<file path="src/rtl/div_issue_ctrl_pkg.sv">
// Shared definitions for the divide issue/retire controller.
//   - funct3 encodings of the RV64M divide class
//   - controller state encoding (2-bit)
//   - REG_BUS: register/operand width reused as XLEN
package div_issue_ctrl_pkg;

    localparam int unsigned REG_BUS   = 64;
    localparam int unsigned DIV_RES_W = 2 * REG_BUS;

    localparam logic [2:0] FUNCT3_DIV  = 3'b100;
    localparam logic [2:0] FUNCT3_DIVU = 3'b101;
    localparam logic [2:0] FUNCT3_REM  = 3'b110;
    localparam logic [2:0] FUNCT3_REMU = 3'b111;

    typedef enum logic [1:0] {
        DIVC_IDLE  = 2'b00,
        DIVC_BUSY  = 2'b01,
        DIVC_DRAIN = 2'b10,
        DIVC_DONE  = 2'b11
    } divc_state_e;

    // funct3[1] selects remainder, funct3[0] selects unsigned.
    function automatic logic f3_is_rem(input logic [2:0] f3);
        return f3[1];
    endfunction

    function automatic logic f3_is_signed(input logic [2:0] f3);
        return ~f3[0];
    endfunction

endpackage

</file>
<file path="src/rtl/div_result_fmt.sv">
// Result formatter for the divider output.
//   div_result : {rem, quot} from the divider (2*XLEN bits)
//   is_rem     : 1 selects the remainder half, 0 the quotient half
//   is_w       : 1 sign-extends bit 31 of the selection (W-form ops)
//   fmt_data   : formatted XLEN-bit result
module div_result_fmt
    import div_issue_ctrl_pkg::*;
#(
    parameter int unsigned XLEN = REG_BUS
) (
    input  logic [2*XLEN-1:0] div_result,
    input  logic              is_rem,
    input  logic              is_w,
    output logic [XLEN-1:0]   fmt_data
);

    logic [XLEN-1:0] sel;

    always_comb begin
        sel      = is_rem ? div_result[2*XLEN-1:XLEN] : div_result[XLEN-1:0];
        fmt_data = is_w ? {{(XLEN-32){sel[31]}}, sel[31:0]} : sel;
    end

endmodule

</file>
<file path="src/rtl/div_issue_ctrl.sv">
// Issue/retire controller in front of the multi-cycle divider.
//   clk, rst              : clock, asynchronous active-high reset
//   ex_*                  : divide-class instruction offered by EX (held until accepted)
//   flush                 : kill the instruction in flight
//   stall_req             : front-end stall
//   div_valid/sign/32/rs* : hold-until-ready request to the divider
//   div_ready, div_result : divider completion and {rem, quot}
//   out_valid/ready/data/rd : result handshake towards EX/MEM
module div_issue_ctrl
    import div_issue_ctrl_pkg::*;
#(
    parameter int unsigned XLEN = REG_BUS,
    parameter int unsigned RD_W = 5
) (
    input  logic              clk,
    input  logic              rst,
    input  logic              ex_valid,
    input  logic [2:0]        ex_funct3,
    input  logic              ex_is_w,
    input  logic [XLEN-1:0]   ex_rs1,
    input  logic [XLEN-1:0]   ex_rs2,
    input  logic [RD_W-1:0]   ex_rd,
    input  logic              flush,
    output logic              stall_req,
    output logic              div_valid,
    output logic              div_sign,
    output logic              div_32,
    output logic [XLEN-1:0]   div_rs1,
    output logic [XLEN-1:0]   div_rs2,
    input  logic              div_ready,
    input  logic [2*XLEN-1:0] div_result,
    output logic              out_valid,
    input  logic              out_ready,
    output logic [XLEN-1:0]   out_data,
    output logic [RD_W-1:0]   out_rd
);

    divc_state_e     state_q, state_d;
    logic [XLEN-1:0] rs1_q, rs2_q, out_data_q;
    logic [RD_W-1:0] rd_q, out_rd_q;
    logic            is_rem_q, sign_q, is_w_q;
    logic            load_op, load_out;
    logic [XLEN-1:0] fmt_data;

    // funct3[2] is always set for the divide class; not needed for decode.
    logic unused_funct3;
    assign unused_funct3 = ex_funct3[2];

    div_result_fmt #(
        .XLEN (XLEN)
    ) u_fmt (
        .div_result (div_result),
        .is_rem     (is_rem_q),
        .is_w       (is_w_q),
        .fmt_data   (fmt_data)
    );

    always_comb begin
        state_d   = state_q;
        load_op   = 1'b0;
        load_out  = 1'b0;
        stall_req = 1'b0;
        div_valid = 1'b0;
        unique case (state_q)
            DIVC_IDLE: begin
                if (ex_valid && !flush) begin
                    state_d   = DIVC_BUSY;
                    load_op   = 1'b1;
                    stall_req = 1'b1;
                end
            end
            DIVC_BUSY: begin
                div_valid = 1'b1;
                stall_req = 1'b1;
                if (div_ready && !flush) begin
                    load_out = 1'b1;
                    state_d  = DIVC_DONE;
                end else if (flush) begin
                    state_d = div_ready ? DIVC_IDLE : DIVC_DRAIN;
                end
            end
            DIVC_DRAIN: begin
                // The divider cannot be aborted; keep valid high until it finishes.
                div_valid = 1'b1;
                stall_req = ex_valid;
                if (div_ready) begin
                    state_d = DIVC_IDLE;
                end
            end
            DIVC_DONE: begin
                stall_req = !out_ready && !flush;
                if (flush || out_ready) begin
                    state_d = DIVC_IDLE;
                end
            end
            default: state_d = DIVC_IDLE;
        endcase
    end

    always_ff @(posedge clk or posedge rst) begin
        if (rst) begin
            state_q    <= DIVC_IDLE;
            rs1_q      <= '0;
            rs2_q      <= '0;
            rd_q       <= '0;
            is_rem_q   <= 1'b0;
            sign_q     <= 1'b0;
            is_w_q     <= 1'b0;
            out_data_q <= '0;
            out_rd_q   <= '0;
        end else begin
            state_q <= state_d;
            if (load_op) begin
                rs1_q    <= ex_rs1;
                rs2_q    <= ex_rs2;
                rd_q     <= ex_rd;
                is_rem_q <= f3_is_rem(ex_funct3);
                sign_q   <= f3_is_signed(ex_funct3);
                is_w_q   <= ex_is_w;
            end
            if (load_out) begin
                out_data_q <= fmt_data;
                out_rd_q   <= rd_q;
            end
        end
    end

    assign div_sign  = sign_q;
    assign div_32    = is_w_q;
    assign div_rs1   = rs1_q;
    assign div_rs2   = rs2_q;
    assign out_valid = (state_q == DIVC_DONE);
    assign out_data  = out_data_q;
    assign out_rd    = out_rd_q;

endmodule
</file>
<file path="config.mk">
export PLATFORM = asap7
export DESIGN_NAME = div_issue_ctrl
export DESIGN_NICKNAME = d
export VERILOG_FILES = /design/src/rtl/div_issue_ctrl_pkg.sv /design/src/rtl/div_result_fmt.sv /design/src/rtl/div_issue_ctrl.sv
export SDC_FILE = /design/constraint.sdc
export NUM_CORES = 1
export LEC_CHECK = 0
export ABC_AREA = 1
export BUFFER_PORTS_ARGS = -buffer_cell BUFx2_ASAP7_75t_R
export CAP_MARGIN = 10
export CORE_UTILIZATION = 50
export CORNER = BC
export CTS_BUF_LIST = BUFx16f_ASAP7_75t_R
export CTS_CLUSTER_SIZE = 40
export DETAILED_ROUTE_END_ITERATION = 8
export PLACE_DENSITY = 0.82
export SLEW_MARGIN = 40
export SYNTH_ARGS = -nofsm -noshare
export SYNTH_HDL_FRONTEND = slang
export SYNTH_SLANG_ARGS = --single-unit
</file>
<file path="constraint.sdc">
# times in ps, capacitances in fF
create_clock -name clk -period 511 [get_ports clk]
set_input_delay 25.55 -clock clk [delete_from_list [all_inputs] [get_ports clk]]
set_output_delay 25.55 -clock clk [all_outputs]
set_load 0.5 [all_outputs]
</file>
==> results of run 1 <==
## flip-flops by register name (all words and copies together) (netlist names)
signal and flops:
div_rs1 64, div_sign 1, rd_q 5, div_rs2 64
state_q 2, out_data 64, out_rd 5, is_rem_q 1
div_32 1
## logic make-up after synthesis
| kind of cell | after synthesis | share of synthesized area (%) |
|---|---|---|
| other | 1 | 0.0292 |
| DFF | 207 | 52.3 |
| AOI/OAI and AO/OA | 310 | 19.5 |
| buffers and inverters | 289 | 10.7 |
| and+or+nand+nor | 290 | 17.4 |
## final timing paths
check / slack [ps] / cells past startpoint / to / from
max: 160 / 6 / stall_req / state_q[0]$_DFFE_PP0P_
min: 2 / 4 / out_data[42]$_DFFE_PP0P_ / div_result[42]
max reg2reg: 176 / 5 / div_rs2[23]$_DFFE_PP0P_ / state_q[0]$_DFFE_PP0P_
min reg2reg: 48 / 2 / out_rd[1]$_DFFE_PP0P_ / out_rd[1]$_DFFE_PP0P_
max in group asynchronous: 386 / 7 / div_rs2[43]$_DFFE_PP0P_ / rst
min in group asynchronous: 10 / 5 / out_data[13]$_DFFE_PP0P_ / rst
## report_power, final
| part | leakage (nW) | switching [mW] | total, mW | internal [mW] |
|---|---|---|---|---|
| sequential | 23.6 | 0.150 | 1.20 | 1.05 |
| combinational | 72.0 | 0.782 | 1.62 | 0.841 |
| clock | 4.53 | 0.217 | 0.456 | 0.239 |
| total | 100 | 1.15 | 3.28 | 2.13 |
## metrics by stage
| stage | worst slack [ps] | total power [mW] | util [%] | hold slack, ps |
|---|---|---|---|---|
| 2_1_floorplan | 93.6 | 2.30 | - | 30.4 |
| 3_3_place_gp | 190 | 2.75 | 65.0 | 42.2 |
| 3_5_place_dp | 188 | 2.77 | 65.0 | 42.4 |
| 4_1_cts | 156 | 3.25 | 71.2 | 0.137 |
| 5_1_grt | 146 | 3.38 | 71.8 | 0.0202 |
| 6_report | 160 | 3.28 | 71.8 | 2.16 |
## per-layer routing
metal	up-vias	share of wire, %
M7	-	0
M6	0	0
M3	1317	47
M4	284	18
M5	4	5.6
M1	4873	-
M2	6793	30
## critical path: stages, from the launching register on
cell and delay, ps:
DFFASRHQNx1 67, NAND2x2 26, INVx3 40, NAND2x2 78, OA21x2 30, NAND2x1 6, BUFx2 14
## synth_stat cells
| library cell | number | share of area [%] |
|---|---|---|
| NOR2x2 | 1 | 0.097 |
| BUFx12f | 1 | 0.18 |
| AND3x1 | 130 | 7.6 |
| BUFx6f | 6 | 0.58 |
| AO21x1 | 199 | 12 |
| OA21x2 | 72 | 4.9 |
| AND2x2 | 32 | 1.9 |
| INVx1 | 207 | 6.0 |
| NAND3x1 | 2 | 0.21 |
| TIEHIx1 | 1 | 0.029 |
| NOR3x1 | 1 | 0.11 |
| OAI21x1 | 38 | 3.0 |
| AOI21x1 | 1 | 0.078 |
| INVx3 | 1 | 0.049 |
| NOR2x1 | 45 | 2.6 |
| BUFx4f | 3 | 0.23 |
| BUFx3 | 17 | 0.99 |
| NAND3x2 | 1 | 0.19 |
| DFFASRHQNx1 | 207 | 52 |
| OR2x2 | 1 | 0.058 |
| INVx2 | 2 | 0.078 |
| BUFx2 | 50 | 2.4 |
| BUFx5 | 2 | 0.16 |
| NAND2x2 | 3 | 0.29 |
| NAND2x1 | 74 | 4.3 |
## placed cells by master (no fill, tap or decap)
cell / instances
AND2x2: 32
AND3x1: 130
AO21x1: 199
AOI21x1: 1
BUFx16f: 17
BUFx2: 661
BUFx3: 8
BUFx6f: 2
DFFASRHQNx1: 207
INVx1: 207
INVx2: 5
INVx3: 3
INVx4: 2
NAND2x1: 74
NAND2x2: 3
NAND3x1: 2
NAND3x2: 1
NOR2x1: 44
NOR2x2: 2
NOR3x1: 1
OA21x2: 72
OAI21x1: 38
OR2x2: 1
TIEHIx1: 207
## cell type report
class                   count  area (um2)  share of cell area [%]
flip-flops and latches    207        78.5                    37.2
multi-input cells         600        55.4                    26.3
repair buffers            675        50.5                    23.9
inverters                 210        9.27                    4.40
tie cells                 207        9.05                    4.29
clock buffers              13        4.17                    1.98
well taps                 126        3.67                    1.74
clock inverters             7       0.467                   0.221
==> metrics.yaml, run 1 <==
run_status:
  status: "finished clean"
sta:
  rsz0062_at_grt: "false"
  period_minus_slack_ps: 351
  worst_pin_slew_ps: 226
  skew_ps: 6.43
  final_hold_viol_count: 0
  finalSetupViolCount: 0
  finalSetupTns_ps: 0
  max_freq_mhz: 2850
  period_share_pct: 68.6
  maxSlewViolCount: 0
  maxSlewHeadroom_pct: 29.5
drt:
  drtPass1Iterations: 4
  wl_per_cell_um: 2.08
  vias: 13300
  wirelength_m2_mm: 1.26
  ant_nets: 0
  drtIter0Drc: 399
  wl_m3_mm: 2.02
  drcViolationCount: 0
  vias_per_cell: 6.49
  wirelength_mm: 4.26
  wl_m4_um: 745
floorplanning:
  coreArea_um2: 294
  io_pins: 473
  die-area_um2: 373
  start_util_pct: 51.0
  num_rows: 63
  die_y_um: 19.3
  die_w_um: 19.3
job:
  max_cap_viol_count: 0
setup_path:
  arrival_ps: 325
  worst_setup_path_end_kind: "primary output"
  critPathKind: "reg2out"
  crit_path_start_kind: "register"
  crit_path_max_fanout: 59
  worstPathRequired_ps: 485
placed_design:
  dp_cells: 1831
  place_area_um2: 191
  place_congestion: 0.606
  dp_hpwl_mm: 2.87
  portBuffers: 471
power_and_ir_drop:
  p_leak_nw: 100
  powerDensity_mw_per_mm2: 15500
  peakVddDrop_mv: 6.81
final_layout:
  instances_no_fill: 2045
  antenna_cells: 0
  syn_to_final_growth_pct: 40.7
  nFillCells: 1365
  drive_gt1_share_pct: 42.2
  design_area_um2: 211
  finalNetCount: 2184
grt:
  grt_use_m4_pct: 6.76
  grt_max_degree: 78
  grtUsageTotal_pct: 13.2
  grt_pass1_vias: 12400
  grt_use_m2_pct: 28.1
  overflow: 0
  grt_pass1_wl_mm: 6.36
  m3_usage_pct: 26.6
  gr-max-usage-layer: "M2"
clocking:
  cts_buffers: 12
  cts_hold_buf: 184
  clock_latency_ps: 54
  cts-root-buf: "BUFx16f"
  clk_path_buf_depth: 3
  clock_sinks: 207
  cts_resized: 0
  cts_tree: "done"
  clk_pin_slew_ps: 17
  cts_setup_buffers: 0
  htreeDepth: 1
yosys:
  netlist_area_um2: 150
  ys_ff_latch: 207
  syn_area_per_cell_um2: 0.137
  yosys_warnings: 1
  synth_cells: 1097
  synth_cell_types: 25
  synth-seq-area-share_pct: 52.3
min_path:
  min_path_type: "in2reg"
(Power assumes the default switching activity.)
==> run 2: changes to the inputs <==
--- a/config.mk
+++ b/config.mk
@@ -5,15 +5,15 @@
 export SDC_FILE = /design/constraint.sdc
 export NUM_CORES = 1
 export LEC_CHECK = 0
-export ABC_AREA = 1
+export ABC_AREA = 0
 export BUFFER_PORTS_ARGS = -buffer_cell BUFx2_ASAP7_75t_R
 export CAP_MARGIN = 10
-export CORE_UTILIZATION = 50
+export CORE_UTILIZATION = 46
 export CORNER = BC
 export CTS_BUF_LIST = BUFx16f_ASAP7_75t_R
 export CTS_CLUSTER_SIZE = 40
 export DETAILED_ROUTE_END_ITERATION = 8
-export PLACE_DENSITY = 0.82
+export PLACE_DENSITY = 0.79
 export SLEW_MARGIN = 40
 export SYNTH_ARGS = -nofsm -noshare
 export SYNTH_HDL_FRONTEND = slang
==> constraint.sdc (replaced) <==
# times in ps, capacitances in fF
create_clock -name clk -period 290 [get_ports clk]
set_input_delay 14.5 -clock clk [delete_from_list [all_inputs] [get_ports clk]]
set_output_delay 14.5 -clock clk [all_outputs]
set_load 0.5 [all_outputs]
==> metrics.yaml, run 2 <==
drt:
  ant_nets: 0  # unchanged
  drtIter0Drc: 346  # -13%
  wirelength_m2_mm: 1.46  # +16%
  vias: 14900  # +12%
  wirelength_mm: 4.98  # +17%
  wl_m4_um: 831  # +12%
  drcViolationCount: 0  # unchanged
  wl_m3_mm: 2.42  # +20%
  wl_per_cell_um: 2.08  # about the same
  vias_per_cell: 6.23  # -4.0%
  drtPass1Iterations: 4  # unchanged
grt:
  overflow: 0  # unchanged
  grt_pass1_wl_mm: 6.99  # +9.9%
  grt_pass1_vias: 13400  # +8.4%
  grtUsageTotal_pct: 13.3  # +0.018 points
  grt_max_degree: 60  # -23%
clocking:
  htreeDepth: 1  # unchanged
  clock_sinks: 207  # unchanged
  cts_hold_buf: 372  # +100%
  clk_path_buf_depth: 3  # unchanged
  cts_setup_buffers: 0  # unchanged
  clock_latency_ps: 52  # -2 ps
  cts_tree: "done"
  clk_pin_slew_ps: 14  # -3 ps
  cts_resized: 0  # unchanged
  cts_buffers: 12  # unchanged
  cts-root-buf: "BUFx16f"
sta:
  finalSetupTns_ps: 0  # unchanged
  maxSlewViolCount: 0  # unchanged
  period_minus_slack_ps: 263
  maxSlewHeadroom_pct: 53.1  # +24 points
  skew_ps: 3.59  # -2.84 ps
  rsz0062_at_grt: "false"
  final_hold_viol_count: 0  # unchanged
  worst_pin_slew_ps: 150  # -75.5 ps
  period_share_pct: 90.7
  max_freq_mhz: 3800
  finalSetupViolCount: 0  # unchanged
run_status:
  status: "finished clean"
setup_path:
  path_depth: 6  # unchanged
  startpoint: "state_q[0]$_DFFE_PP0P_"
  r2r_start: "state_q[0]$_DFFE_PP0P_"
  worstPathRequired_ps: 329  # -156 ps
  cpPeakStageDelay_ps: 65  # -14 ps
  crit_buf_inv: 3  # +1
  worst_setup_path_end_kind: "register"
  crit_path_max_fanout: 44  # -25%
  ff2ff_path_depth: 6  # +1
  cpMaxStageDelayCell: "DFFASRHQNx1"
  timing.rr.end: "div_rs1[48]$_DFFE_PP0P_"
  crit_path_start_kind: "register"
  path_cells: "INVx2 > OR4x2 > BUFx6f > NAND2x1 > OA21x2 > BUFx2"
  arrival_ps: 302  # -23 ps
  reg2reg_setup_slack_ps: 27  # -149 ps
  critPathKind: "reg2reg"
  critical-path-top-delay-family: "simple AND/OR/NAND/NOR gates"
power_and_ir_drop:
  powerDensity_mw_per_mm2: 21000  # +35%
  internal_power_mw: 3.41  # +60%
  peakVddDrop_mv: 6.91  # +1.4%
  p_leak_nw: 127  # +27%
  power.total_mw: 5.02  # +53%
  p_sw_share_pct: 32.1  # -2.9 points
  p_sw_mw: 1.61  # +40%
  power_frac_clock_pct: 16.1  # +2.2 points
  combPwrFrac_pct: 44.7  # -4.8 points
  p_seq_share_pct: 39.2  # +2.6 points
yosys:
  synth-seq-area-share_pct: 51.4  # -0.94 points
  netlist_area_um2: 153  # +1.8%
  yosys_warnings: 1  # unchanged
  ys_ff_latch: 207  # unchanged
  netlist_top_cells_area: "DFFASRHQNx1, NAND2x1, OA21x2, INVx1, OA31x2"
  yosysMostFrequentCell: "INVx1"
  syn_area_per_cell_um2: 0.143  # +4.5%
  synth_cells: 1069  # -2.6%
  yosysTopAreaCell: "DFFASRHQNx1"
  synthArstFlopShare_pct: 100  # unchanged
  synthTopCellsByCount: "INVx1, DFFASRHQNx1, NAND2x1"
  synth_cell_types: 24  # -4.0%
  yosysTopAreaCellShare_pct: 51.4  # -0.94 points
  synthFlopType: "DFFASRHQNx1"
final_layout:
  syn_to_final_growth_pct: 56.9
  final_cell_mix: "BUFx2, INVx1, DFFASRHQNx1, TIEHIx1, NAND2x1"
  finalNetCount: 2521  # +15%
  finalCoreUtilization_pct: 73.0  # +1.2 points
  drive_gt1_share_pct: 58.8  # +17 points
  antenna_cells: 0  # unchanged
  final_common_cell: "BUFx2"
floorplanning:
  coreArea_um2: 328  # +12%
  die_w_um: 20.2  # +4.7%
  start_util_pct: 46.5  # -4.5 points
  io_pins: 473  # unchanged
  die_y_um: 20.2  # +4.7%
  num_rows: 67  # +6.3%
  die-area_um2: 409  # +9.5%
job:
  max_cap_viol_count: 0  # unchanged
placed_design:
  place_congestion: 0.612  # +0.99%
  portBuffers: 471  # unchanged
  dp_hpwl_mm: 2.91  # +1.2%
min_path:
  hold_depth: 4  # unchanged
  min_path_type: "in2reg"
  hp-start: "flush"
  min_to: "state_q[1]$_DFFE_PP0P_"
-- run 2: cell families (layout without fill, tap and decap cells) --
family | count (synthesis) | count (layout) | share of synthesized area, %
AO/OA/AOI/OAI | 276 | 276 | 21.2
XOR/XNOR | 2 | 2 | 0.210
buffers and inverters | 305 | 1286 | 11.2
flip-flops | 207 | 207 | 51.4
other | 1 | 207 | 0.0286
AND/OR/NAND/NOR | 278 | 278 | 16.0
-- run 2: worst max path at each step --
stage	end	slack (ps)
global route	out_data[21]$_DFFE_PP0P_	22
CTS	div_rs1[14]$_DFFE_PP0P_	47
global placement	out_rd[0]$_DFFE_PP0P_	61
detailed placement	out_rd[0]$_DFFE_PP0P_	58
finish	div_rs1[48]$_DFFE_PP0P_	27
floorplan	div_32$_DFFE_PP0P_	84
-- run 2: layout make-up --
type / instances / area, um2
repair buffers: 1028 / 76.0
well taps: 134 / 3.91
flip-flops and latches: 207 / 78.5
multi-input cells: 556 / 57.1
fillers: 1279 / 88.6
clock buffers: 13 / 4.17
inverters: 238 / 10.5
tie cells: 207 / 9.05
clock inverters: 7 / 0.408
-- run 2: worst min-delay path, stage by stage --
cell,delay (ps)
BUFx2,16
OR3x1,14
OAI21x1,5
AO21x1,14
-- run 2: power by group through the flow --
stage          Sequential (mW)  Combinational [mW]  Clock, mW
6_report                  1.97                2.25      0.809
2_1_floorplan             1.94                1.19          0
3_3_place_gp              1.96                1.77          0
5_1_grt                   1.98                2.34      0.836
3_5_place_dp              1.97                1.80          0
4_1_cts                   1.95                2.08      0.803
-- run 2: through the flow --
step / cell area, um2 / std cells / hold slack [ps] / worst slack [ps]
global route: 240 / 2390 / -0.666 / 21.8
detailed placement: 196 / 1838 / 30.9 / 58.4
finish: 240 / 2390 / 0.420 / 26.9
floorplan: 162 / 1275 / 19.4 / 84.2
CTS: 228 / 2230 / -25.5 / 46.6
global placement: 196 / 1838 / 30.8 / 61.0
-- run 2: layer usage --
layer	share of wire, %	vias up	GRT usage [%]
M7	0	-	0
M1	-	5407	-
M2	29	7653	28.2
M6	0	0	0
M5	5.2	0	4.25
M4	17	265	6.48
M3	49	1563	26.3
